### config.mk
export PLATFORM = asap7
export DESIGN_NAME = pc_unit
export DESIGN_NICKNAME = d
export VERILOG_FILES = /design/src/rtl/pc_unit.sv
export SDC_FILE = /design/constraint.sdc
export NUM_CORES = 1
export LEC_CHECK = 0
export BUFFER_PORTS_ARGS = -buffer_cell BUFx2_ASAP7_75t_R
export CORE_MARGIN = 0.5
export CORE_UTILIZATION = 53
export CORNER = TC
export CTS_CLUSTER_DIAMETER = 20
export CTS_CLUSTER_SIZE = 8
export DETAILED_ROUTE_END_ITERATION = 8
export GPL_TIMING_DRIVEN = 0
export PLACE_DENSITY_LB_ADDON = 0.05
export SLEW_MARGIN = 15
export SYNTH_ARGS = -nofsm -noshare
export SYNTH_HDL_FRONTEND = slang
export SYNTH_SLANG_ARGS = --single-unit
### constraint.sdc
# times in ps, capacitances in fF
create_clock -name clk -period 780 [get_ports clk]
set_clock_uncertainty 15 [all_clocks]
set_input_delay 117 -clock clk [delete_from_list [all_inputs] [get_ports clk]]
set_output_delay 117 -clock clk [all_outputs]
set_load 2 [all_outputs]
### src/rtl/pc_unit.sv
// Program-counter stage: holds the architectural PC, steps or redirects it, and tags the
// fetcher's one-cycle-late instruction with its address and a valid bit. It also reports
// run/done/fault status to the control FSM.
module pc_unit #(
  parameter int BIT_WIDTH  = 32,
  parameter int INST_COUNT = 256,
  parameter int RESET_PC   = 0
) (
  input  logic                 clk,
  input  logic                 reset,
  input  logic                 enable,
  input  logic                 stall,
  input  logic                 branch_valid,
  input  logic [BIT_WIDTH-1:0] branch_target,
  output logic [BIT_WIDTH-1:0] pc,
  output logic [BIT_WIDTH-1:0] fetch_pc,
  output logic [BIT_WIDTH-1:0] pc_plus8,
  output logic                 inst_valid,
  output logic                 ready,
  output logic                 done,
  output logic                 fault
);

  localparam logic [BIT_WIDTH-1:0] MEM_BYTES = BIT_WIDTH'(INST_COUNT * 4);
  localparam logic [BIT_WIDTH-1:0] LAST_PC   = BIT_WIDTH'((INST_COUNT - 1) * 4);
  localparam logic [BIT_WIDTH-1:0] PC_STEP   = BIT_WIDTH'(4);
  localparam logic [BIT_WIDTH-1:0] R15_OFS   = BIT_WIDTH'(8);

  typedef enum logic [1:0] {
    IDLE  = 2'd0,
    RUN   = 2'd1,
    DONE  = 2'd2,
    FAULT = 2'd3
  } state_e;

  state_e                 state_q;
  logic [BIT_WIDTH-1:0]   pc_q;
  logic [BIT_WIDTH-1:0]   fetch_pc_q;
  logic                   inst_valid_q;
  logic                   target_legal;

  // A redirect is only accepted if it lands word-aligned inside code memory.
  assign target_legal = (branch_target[1:0] == 2'b00) && (branch_target < MEM_BYTES);

  // NOTE: all state here is updated with non-blocking assignments so every register
  // samples the pre-edge values of its neighbours, independent of statement order.
  always_ff @(posedge clk) begin
    if (reset) begin
      state_q      <= IDLE;
      pc_q         <= BIT_WIDTH'(RESET_PC);
      fetch_pc_q   <= '0;
      inst_valid_q <= 1'b0;
    end else begin
      // The fetcher's output this cycle belongs to last cycle's pc; a same-cycle
      // redirect means that instruction is on the wrong path.
      fetch_pc_q   <= pc_q;
      inst_valid_q <= (state_q == RUN) && !branch_valid;

      case (state_q)
        IDLE: begin
          if (enable) state_q <= RUN;
        end
        RUN: begin
          if (branch_valid && !target_legal) begin
            state_q <= FAULT;
          end else if (branch_valid) begin
            pc_q    <= branch_target;
            state_q <= enable ? RUN : IDLE;
          end else if (!enable) begin
            state_q <= IDLE;
          end else if (!stall) begin
            if (pc_q == LAST_PC) state_q <= DONE;
            else                 pc_q    <= pc_q + PC_STEP;
          end
        end
        DONE: begin
          if (branch_valid) begin
            if (target_legal) begin
              pc_q    <= branch_target;
              state_q <= RUN;
            end else begin
              state_q <= FAULT;
            end
          end else if (!enable) begin
            state_q <= IDLE;
          end
        end
        default: ;  // FAULT is sticky until reset
      endcase
    end
  end

  assign pc         = pc_q;
  assign fetch_pc   = fetch_pc_q;
  assign pc_plus8   = fetch_pc_q + R15_OFS;
  assign inst_valid = inst_valid_q;
  assign ready      = (state_q == RUN) || (state_q == DONE);
  assign done       = (state_q == DONE);
  assign fault      = (state_q == FAULT);

endmodule

==> flow_metrics.env, run 1 <==
export IMPL_synth_seq_cells=67
export IMPL_rsz0062_at_grt="false"
export IMPL_status="finished clean"
export IMPL_cp_end_kind="output pin"
export IMPL_drive_gt1_share_pct=41.5
export IMPL_worst_pin_slew_ps=66.1
export IMPL_vias=4697
export IMPL_seq_power_share_pct=47.7
export IMPL_cp_max_fo=5
export IMPL_min_period_ps=598
export IMPL_cts_tree="built"
export IMPL_die_y_um=11.4
export IMPL_io_pins=137
export IMPL_synth_area_um2=57.4
export IMPL_via_per_inst=6.68
export IMPL_synth_compound_area_share_pct=19.1
export IMPL_wl_m3_um=566
export IMPL_synth_comb_area_leader="simple AND/OR/NAND/NOR gates"
export IMPL_clkPwrFrac_pct=33.3
export IMPL_numCtsBuffers=9
export IMPL_rows=38
export IMPL_synth_simple_gate_area_share_pct=30.5
export IMPL_wl_per_cell_um=1.71
export IMPL_synthCells=476
export IMPL_routed_wl_um=1200
export IMPL_hold_buffers=0
export IMPL_highest_layer="M5"
export IMPL_p_int_uw=163
export IMPL_place_hpwl_um=953
export IMPL_relSlewSlack_pct=79.4
export IMPL_cts_sink_count=67
export IMPL_synth_xor_area_share_pct=5.89
export IMPL_start_util_pct=54.2
export IMPL_instances_no_fill=703
export IMPL_max_freq_ghz=1.67
export IMPL_antenna_left=0
export IMPL_tns_ps=0
export IMPL_cts_root_buf="BUFx2"
export IMPL_p_sw_uw=65.5
export IMPL_worst_r2r_cell_count=8
export IMPL_grtUsageTotal_pct=11.3
export IMPL_fin_area_um2=71.3
export IMPL_hold_path_class="reg2reg"
export IMPL_required_ps=648
export IMPL_grt_pass1_vias=4536
export IMPL_start_kind="flip-flop"
export IMPL_maxCapViolations=0
export IMPL_grt_pass1_wl_um=1960
export IMPL_combPwrFrac_pct=19.0
export IMPL_worst_ep_arrival_time_ps=466
export IMPL_avgSynthCellArea_um2=0.121
export IMPL_m2_length_um=476
export IMPL_antennaDiodeCount=0
export IMPL_critPathKind="reg2out"
export IMPL_wl_m4_um=117
export IMPL_synth_nets=513
export IMPL_synth_cell_types=30
export IMPL_gp_congestion=0.554
export IMPL_power_density_mw_per_mm2=3200
export IMPL_path_clk_slew_ps=35
export IMPL_dpl_instance_area_um2=69.4
export IMPL_min_path_cells=1
export IMPL_clock_latency_ps=68
export IMPL_drt_pass1_iterations=4
export IMPL_swShare_pct=28.7
export IMPL_timing_final_crit_share_pct=76.7
export IMPL_dieArea_um2=130
export IMPL_peakVddDrop_v=0.00125
export IMPL_core_area_um2=106
export IMPL_grt_overflow=0
export IMPL_post_cts_setup_buffers=0
export IMPL_setup_viol=0
export IMPL_yosysWarningCount=1
export IMPL_slew_viol_final=0
export IMPL_synth_fa_ha_area_share_pct=0
export IMPL_leakagePower_uw=0.0697
export IMPL_fin_nets=659
export IMPL_port_buffers=135
export IMPL_cts_max_level=3
export IMPL_ctsLongestPathBuffers=2
export IMPL_synth_seq_area_share_pct=34.0
export IMPL_hold_viol_final=0
export IMPL_area_growth_pct=24.2
export IMPL_place_inst=687
export IMPL_drc=0
export IMPL_grt_max_degree=13
export IMPL_cts_resized=0
export IMPL_die_w_um=11.4
export IMPL_drtIter0Drc=99
state kept, by name, indices dropped and copies added (netlist names):
register    cells
inst_valid      1
pc             32
fetch_pc       32
state_q         2
worst max-delay path, stage by stage, from the launching register on:
cell and delay (ps):
DFFHQNx1 71, OR5x1 63, OR4x1 60, OR3x1 48, OR4x1 55, OR5x1 56, XNOR2x1 23, BUFx2 22
power by group through the flow:
stage               registers (µW)  clock network [µW]  logic [µW]
global placement               114                   0        43.0
finish                         109                76.0        43.4
CTS                            109                76.2        43.4
floorplan                      113                   0        32.0
global route                   109                79.2        45.4
detailed placement             114                   0        43.4
layout make-up:
| class | instances | area (µm²) |
|---|---|---|
| Fill cell | 626 | 34.6 |
| Multi-Input combinational cell | 298 | 31.9 |
| Sequential cell | 67 | 19.5 |
| Timing Repair Buffer | 135 | 9.84 |
| Inverter | 74 | 3.24 |
| Buffer | 37 | 2.73 |
| Tap cell | 76 | 2.22 |
| Clock buffer | 12 | 1.50 |
| Clock inverter | 4 | 0.321 |
path summary, 6_finish.rpt:
kind                             startpoint           end  slack (ps)
worst max-delay path            fetch_pc[3]  pc_plus8[31]         182
worst min-delay path                  pc[1]   fetch_pc[1]          43
worst max register to register        pc[3]        pc[11]         381
worst min register to register        pc[1]   fetch_pc[1]          43
metal layers:
layer | global-route usage (%) | up-vias
M7 | 0 | -
M3 | 21.6 | 309
M4 | 4.12 | 66
M5 | 3.45 | 0
M1 | - | 1913
M6 | 0 | 0
M2 | 26.2 | 2409
kinds of logic (layout without fill, tap and decap cells):
logic type / after synthesis / count (layout)
compound gates: 90 / 90
xor+xnor: 21 / 21
buf+inv: 111 / 262
flops: 67 / 67
simple gates: 187 / 187
synthesized netlist by cell type:
master,number,area share [%]
NOR2x1,46,7.0
AND3x1,12,1.8
AOI21x1,5,1.0
OR4x1,28,5.0
AO32x1,8,1.6
AO221x1,1,0.25
OR3x1,35,5.3
XOR2x2,2,0.56
OA31x2,1,0.38
XNOR2x2,18,5.0
NOR3x1,3,0.84
OA211x2,8,1.6
AND2x2,20,3.0
OR2x2,11,1.7
AO21x1,19,2.9
INVx1,74,5.6
DFFHQNx1,67,34
AOI211x1,2,0.61
NAND3x1,1,0.28
OR5x1,11,2.2
NAND2x1,10,1.5
BUFx2,35,4.4
AND4x1,10,1.8
OA21x2,11,2.0
OAI21x1,21,4.3
AO22x1,3,0.69
AOI221x1,10,3.6
BUFx3,2,0.30
OA22x2,1,0.25
XNOR2x1,1,0.30
cells in the final DEF, fill, tap and decap left out, types with 2 or more instances in the layout:
master	count
BUFx2	179
INVx1	74
DFFHQNx1	67
NOR2x1	46
OR3x1	35
OR4x1	28
OAI21x1	21
AND2x2	20
AO21x1	19
XNOR2x2	18
AND3x1	12
OR5x1	11
OR2x2	11
OA21x2	11
AND4x1	10
NAND2x1	10
AOI221x1	10
OA211x2	8
AO32x1	8
AOI21x1	5
AO22x1	3
NOR3x1	3
INVx3	3
BUFx3	2
XOR2x2	2
AOI211x1	2
BUFx10	2
stage by stage:
step           worst slack, ps  hold WS, ps  utilization (%)  total power [µW]
3_5_place_dp               257         48.1             65.6               157
6_report                   182         43.5             67.3               228
2_1_floorplan              289         43.5                -               145
5_1_grt                    165         47.6             67.3               234
4_1_cts                    180         44.0             67.3               229
3_3_place_gp               259         46.8             65.6               157
(Power assumes the default switching activity.)
==> run 2, diff against run 1 <==
ABC_AREA = 1   (was unset)
CORE_UTILIZATION = 49   (was 53)
clock period = 530 ps   (was 780 ps; I/O delays follow)
==> run 2 against run 1 <==
First-iteration DRC count is 5.1% lower; worst setup slack worse by 130 ps; sequential power is 68% higher; area after synthesis is 14% higher; global-route usage is 0.51 points lower; synthesized cell count is 20% higher; sequential share of layout area is 2.8 points lower; hold slack worse by 20 ps; cell count is 15% higher; via count is 6.4% higher; non-clock buffer count is 12 lower; critical path type unchanged; largest power group unchanged.
==> flow_metrics.env, run 2 <==
export IMPL_status="finished clean"
export IMPL_timing_final_crit_share_pct=89.3
export IMPL_grt_max_degree=13
export IMPL_synth_top_cell_by_area="DFFHQNx1"
export IMPL_gp_congestion=0.551
export IMPL_ctsLongestPathBuffers=2
export IMPL_synth_common_cells="INVx1, NOR2x1, DFFHQNx1, NAND2x1, OAI21x1"
export IMPL_path_cells="OR4x1 -> NOR2x1 -> NAND3x1 -> NOR2x1 -> AND3x1 -> XOR2x2 -> BUFx2"
export IMPL_max_freq_ghz=2.11
export IMPL_synth_cell_types=26
export IMPL_instances_no_fill=805
export IMPL_cts_sink_count=67
export IMPL_relSlewSlack_pct=75.0
export IMPL_antennaDiodeCount=0
export IMPL_core_area_um2=130
export IMPL_crit_path_top_delay_cell="DFFHQNx1"
export IMPL_wl_m4_um=109
export IMPL_multi_input_area_um2=39.2
export IMPL_final_cell_mix="BUFx2, INVx1, NOR2x1"
export IMPL_start_kind="flip-flop"
export IMPL_seq_power_share_pct=44.7
export IMPL_hold_buffers=0
export IMPL_routed_wl_um=1350
export IMPL_grt_overflow=0
export IMPL_cpPeakStageDelay_ps=70
export IMPL_io_pins=137
export IMPL_seqCellArea_um2=19.5
export IMPL_cp_max_fo=5
export IMPL_required_ps=436
export IMPL_p_sw_uw=148
export IMPL_p_int_uw=261
export IMPL_cts_resized=0
export IMPL_peakVddDrop_v=0.00170
export IMPL_min_period_ps=474
export IMPL_place_inst=789
export IMPL_grt_pass1_wl_um=2230
export IMPL_rows=42
export IMPL_synth_seq_cells=67
export IMPL_async_reset_ff_share_pct=0
export IMPL_slew_viol_final=0
export IMPL_mostFrequentLayoutCell="BUFx2"
export IMPL_path_clk_slew_ps=24
export IMPL_start_util_pct=50.3
export IMPL_place_ws_ps=125
export IMPL_drt_pass1_iterations=3
export IMPL_synthCells=570
export IMPL_vias=4996
export IMPL_synth_main_ff_cell="DFFHQNx1"
export IMPL_die_y_um=12.6
export IMPL_cts_max_level=3
export IMPL_drc=0
export IMPL_synth_seq_area_share_pct=29.8
export IMPL_maxCapViolations=0
export IMPL_grt_pass1_vias=4908
export IMPL_cp_end_kind="output pin"
export IMPL_avgSynthCellArea_um2=0.115
export IMPL_dieArea_um2=158
export IMPL_yosysWarningCount=1
export IMPL_clkPwrFrac_pct=23.7
export IMPL_drive_gt1_share_pct=33.1
export IMPL_worst_ep_arrival_time_ps=379
export IMPL_cts_root_buf="BUFx4"
export IMPL_setup_viol=0
export IMPL_timing_final_ws_setup_ps=56.5
export IMPL_drtIter0Drc=94
export IMPL_wl_m3_um=629
export IMPL_tns_ps=0
export IMPL_worst_pin_slew_ps=79.9
export IMPL_postLayoutCoreUtil_pct=60.9
export IMPL_fin_nets=753
export IMPL_hold_path_class="in2reg"
export IMPL_post_cts_setup_buffers=0
export IMPL_synth_nets=607
export IMPL_synth_area_um2=65.6
export IMPL_combPwrFrac_pct=31.6
export IMPL_numCtsBuffers=9
export IMPL_synth_most_common_cell="INVx1"
export IMPL_leakagePower_uw=0.0728
export IMPL_swShare_pct=36.1
export IMPL_via_per_inst=6.21
export IMPL_n_fill_cell=766
export IMPL_synth_area_leaders="DFFHQNx1, NOR2x1, NAND2x1, INVx1, XOR2x2"
export IMPL_clock_latency_ps=63
export IMPL_grtUsageTotal_pct=10.8
export IMPL_cts_tree="built"
export IMPL_place_hpwl_um=1110
export IMPL_synth_top_area_share_pct=29.8
export IMPL_hold_viol_final=0
export IMPL_m2_length_um=560
export IMPL_power_density_mw_per_mm2=5160
export IMPL_port_buffers=135
export IMPL_crit_path_frequent_cell="NOR2x1"
export IMPL_antenna_left=0
export IMPL_critPathKind="reg2out"
export IMPL_rsz0062_at_grt="false"
export IMPL_area_growth_pct=21.0
export IMPL_die_w_um=12.6
export IMPL_wl_per_cell_um=1.67
run 2: changes by cell type in the layout (fill, tap and decap cells not counted), moves of 18 or more:
cell,before,now
AOI22x1,0,21
OR3x1,35,8
NOR2x1,46,86
NAND2x1,10,66
NAND3x1,1,20
OR4x1,28,3
INVx1,74,107
XNOR2x2,18,0
XOR2x2,2,23
BUFx2,179,156
run 2: area by class of cell:
type	instances	share of cell area (%)
multi-input combinational	368	49.4
sequential	67	24.6
timing repair buffer	135	12.4
inverter	110	6.12
tap	84	3.09
buffer	25	2.53
clock buffer	10	1.25
clock inverter	6	0.625
run 2: worst paths after layout:
path / from / cells after the start / to / slack [ps]
setup / recovery: fetch_pc[3] / 7 / pc_plus8[26] / 56
hold / removal: branch_target[4] / 3 / pc[4] / 24
setup reg to reg: pc[5] / 9 / pc[24] / 166
hold reg to reg: pc[4] / 1 / fetch_pc[4] / 46
run 2: critical path: cells and delay by family, from the launching register on:
family,cells,cell delay [ps]
flip-flops,1,70
XOR/XNOR,1,30
buffers and inverters,1,21
AND/OR/NAND/NOR,5,193
run 2: kinds of logic after synthesis:
logic type | count (synthesis) | share of synthesized area, %
and+or+nand+nor | 257 | 38.2
AOI/OAI and AO/OA | 88 | 15.9
buffers and inverters | 135 | 10.5
xor gates and xnor gates | 23 | 5.62
DFF | 67 | 29.8
run 2: per-stage QoR:
stage                     power, µW  area [µm²]  hold slack (ps)
after CTS                       410        79.4             22.7
after detailed placement        319        77.9             46.8
final                           409        79.4             23.5
after floorplan                 285        65.6             43.7
after global routing            422        79.4             20.9
after global placement          318        77.9             47.1
run 2: power groups by stage:
| stage | Sequential (µW) | Clock, µW | Combinational (µW) |
|---|---|---|---|
| 2_1_floorplan | 188 | 0 | 97.6 |
| 3_3_place_gp | 189 | 0 | 128 |
| 3_5_place_dp | 190 | 0 | 129 |
| 4_1_cts | 183 | 97.4 | 130 |
| 5_1_grt | 184 | 102 | 136 |
| 6_report | 183 | 96.8 | 129 |
run 2: per-layer routing:
metal,share of wire (%),global-route usage (%),vias to the layer above
M5,3.4,2.89,0
M1,-,-,2072
M7,0,0,-
M2,42,25.2,2554
M6,0,0,0
M4,8.1,3.43,78
M3,47,20.9,292
==> run 3, diff against run 2 <==
CAP_MARGIN = 40   (was unset)
RECOVER_POWER = 100   (was unset)
==> run 3 against run 2 <==
Flip-flop and latch count stayed put; combinational power about the same; non-clock buffer count unchanged; worst setup slack improved by 0.071 ps; register-to-register slack got worse by 57 ps; cell count unchanged; sequential share of layout area is 0.12 points higher; clock power about the same; clock-buffer cell count is the same; design area down 0.50%; die area did not move; critical path type unchanged; critical endpoint unchanged; highest routed layer unchanged.
==> flow_metrics.env, run 3 (synthesis results as in run 2) <==
export IMPL_hold_path_class="in2reg"
export IMPL_wl_per_cell_um=1.67
export IMPL_place_hpwl_um=1110
export IMPL_drive_gt1_share_pct=32.3
export IMPL_seq_power_share_pct=44.8
export IMPL_post_cts_setup_buffers=0
export IMPL_routed_wl_um=1350
export IMPL_vias=4975
export IMPL_start_kind="flip-flop"
export IMPL_core_area_um2=130
export IMPL_cts_sink_count=67
export IMPL_m2_length_um=561
export IMPL_antenna_left=0
export IMPL_port_buffers=135
export IMPL_crit_buf_inv=1
export IMPL_leakagePower_uw=0.0720
export IMPL_grt_max_degree=13
export IMPL_p_sw_uw=147
export IMPL_rsz0062_at_grt="false"
export IMPL_numCtsBuffers=9
export IMPL_ctsLongestPathBuffers=2
export IMPL_area_growth_pct=20.4
export IMPL_p_int_uw=261
export IMPL_min_period_ps=473
export IMPL_antennaDiodeCount=0
export IMPL_wl_m4_um=107
export IMPL_worst_ep_arrival_time_ps=379
export IMPL_cts_resized=0
export IMPL_hold_buffers=0
export IMPL_clkPwrFrac_pct=23.7
export IMPL_cts_max_level=3
export IMPL_path_clk_slew_ps=24
export IMPL_hold_slack_ps=23.5
export IMPL_hold_viol_final=0
export IMPL_place_ws_ps=125
export IMPL_cp_end_kind="output pin"
export IMPL_swShare_pct=36.0
export IMPL_clock_latency_ps=63
export IMPL_die_y_um=12.6
export IMPL_dieArea_um2=158
export IMPL_timing_final_crit_share_pct=89.3
export IMPL_mostFrequentLayoutCell="BUFx2"
export IMPL_drc=0
export IMPL_relSlewSlack_pct=67.2
export IMPL_fin_nets=753
export IMPL_cpPeakStageDelay_ps=70
export IMPL_timing_final_ws_setup_ps=56.6
export IMPL_drtIter0Drc=72
export IMPL_power_density_mw_per_mm2=5160
export IMPL_cts_tree="built"
export IMPL_slew_viol_final=0
export IMPL_maxCapViolations=0
export IMPL_crit_path_frequent_cell="NOR2x1"
export IMPL_peakVddDrop_v=0.00169
export IMPL_setup_viol=0
export IMPL_final_cell_mix="BUFx2, INVx1, NOR2x1"
export IMPL_start_util_pct=50.3
export IMPL_cp_max_fo=5
export IMPL_status="finished clean"
export IMPL_combPwrFrac_pct=31.4
export IMPL_path_cells="OR4x1 -> NOR2x1 -> NAND3x1 -> NOR2x1 -> AND3x1 -> XOR2x2 -> BUFx2"
export IMPL_cts_root_buf="BUFx4"
export IMPL_crit_path_top_delay_cell="DFFHQNx1"
export IMPL_wl_m3_um=630
export IMPL_required_ps=436
export IMPL_via_per_inst=6.18
export IMPL_grt_overflow=0
export IMPL_drt_pass1_iterations=3
export IMPL_io_pins=137
export IMPL_grt_pass1_vias=4908
export IMPL_gp_congestion=0.551
export IMPL_cp_top_family="simple AND/OR/NAND/NOR gates"
export IMPL_total_power_uw=407
export IMPL_tns_ps=0
export IMPL_grtUsageTotal_pct=10.8
export IMPL_rows=42
export IMPL_grt_pass1_wl_um=2230
export IMPL_highest_layer="M5"
export IMPL_die_w_um=12.6
export IMPL_max_freq_ghz=2.11
export IMPL_worst_pin_slew_ps=105
export IMPL_critPathKind="reg2out"
-- run 3: cell types whose count changed in the layout (fill, tap and decap cells not counted) --
cell	before	now
INVx2	3	0
BUFx3	3	1
BUFx2	156	160
NOR2x2	3	1
NAND2x2	2	1
NOR2x1	86	88
BUFx6f	2	0
NAND2x1	66	67
INVx1	107	110
-- run 3: worst paths after layout --
path / startpoint / slack (ps) / cells after the start / to
min: branch_target[4] / 23 / 3 / pc[4]
min reg2reg: pc[4] / 42 / 1 / fetch_pc[4]
max: fetch_pc[3] / 57 / 7 / pc_plus8[26]
max reg2reg: pc[5] / 109 / 9 / pc[12]
-- run 3: area by class of cell --
| class | instances | area (µm²) |
|---|---|---|
| buffer | 25 | 1.84 |
| clock buffer | 10 | 0.991 |
| clock inverter | 6 | 0.496 |
| fill | 775 | 51.5 |
| inverter | 110 | 4.81 |
| multi-input combinational | 368 | 39.0 |
| sequential | 67 | 19.5 |
| tap | 84 | 2.45 |
| timing repair buffer | 135 | 9.84 |
-- run 3: power groups by stage --
| stage | Sequential (µW) | Clock [µW] | Combinational [µW] |
|---|---|---|---|
| after floorplan | 188 | 0 | 97.6 |
| after CTS | 183 | 97.4 | 130 |
| final | 183 | 96.7 | 128 |
| after detailed placement | 190 | 0 | 129 |
| after global placement | 189 | 0 | 128 |
| after global routing | 184 | 102 | 135 |
-- run 3: stage by stage --
step	cell area [µm²]	utilization, %	instances
after CTS	79.4	60.9	805
after global routing	79.0	60.6	805
after floorplan	65.6	-	570
after global placement	77.9	59.7	789
final	79.0	60.6	805
after detailed placement	77.9	59.7	789
-- run 3: worst reg2reg max path, delay by kind of cell (launching register included) --
kind                   cells  stage delay [ps]
and+or+nand+nor            5              193
DFF                        1               77
AOI/OAI and AO/OA          3               64
buffers and inverters      1               57
-- run 3: layer usage --
metal,up-vias,track usage (%)
M7,-,0
M6,0,0
M1,2072,-
M2,2547,25.2
M3,282,20.9
M5,0,2.89
M4,74,3.43
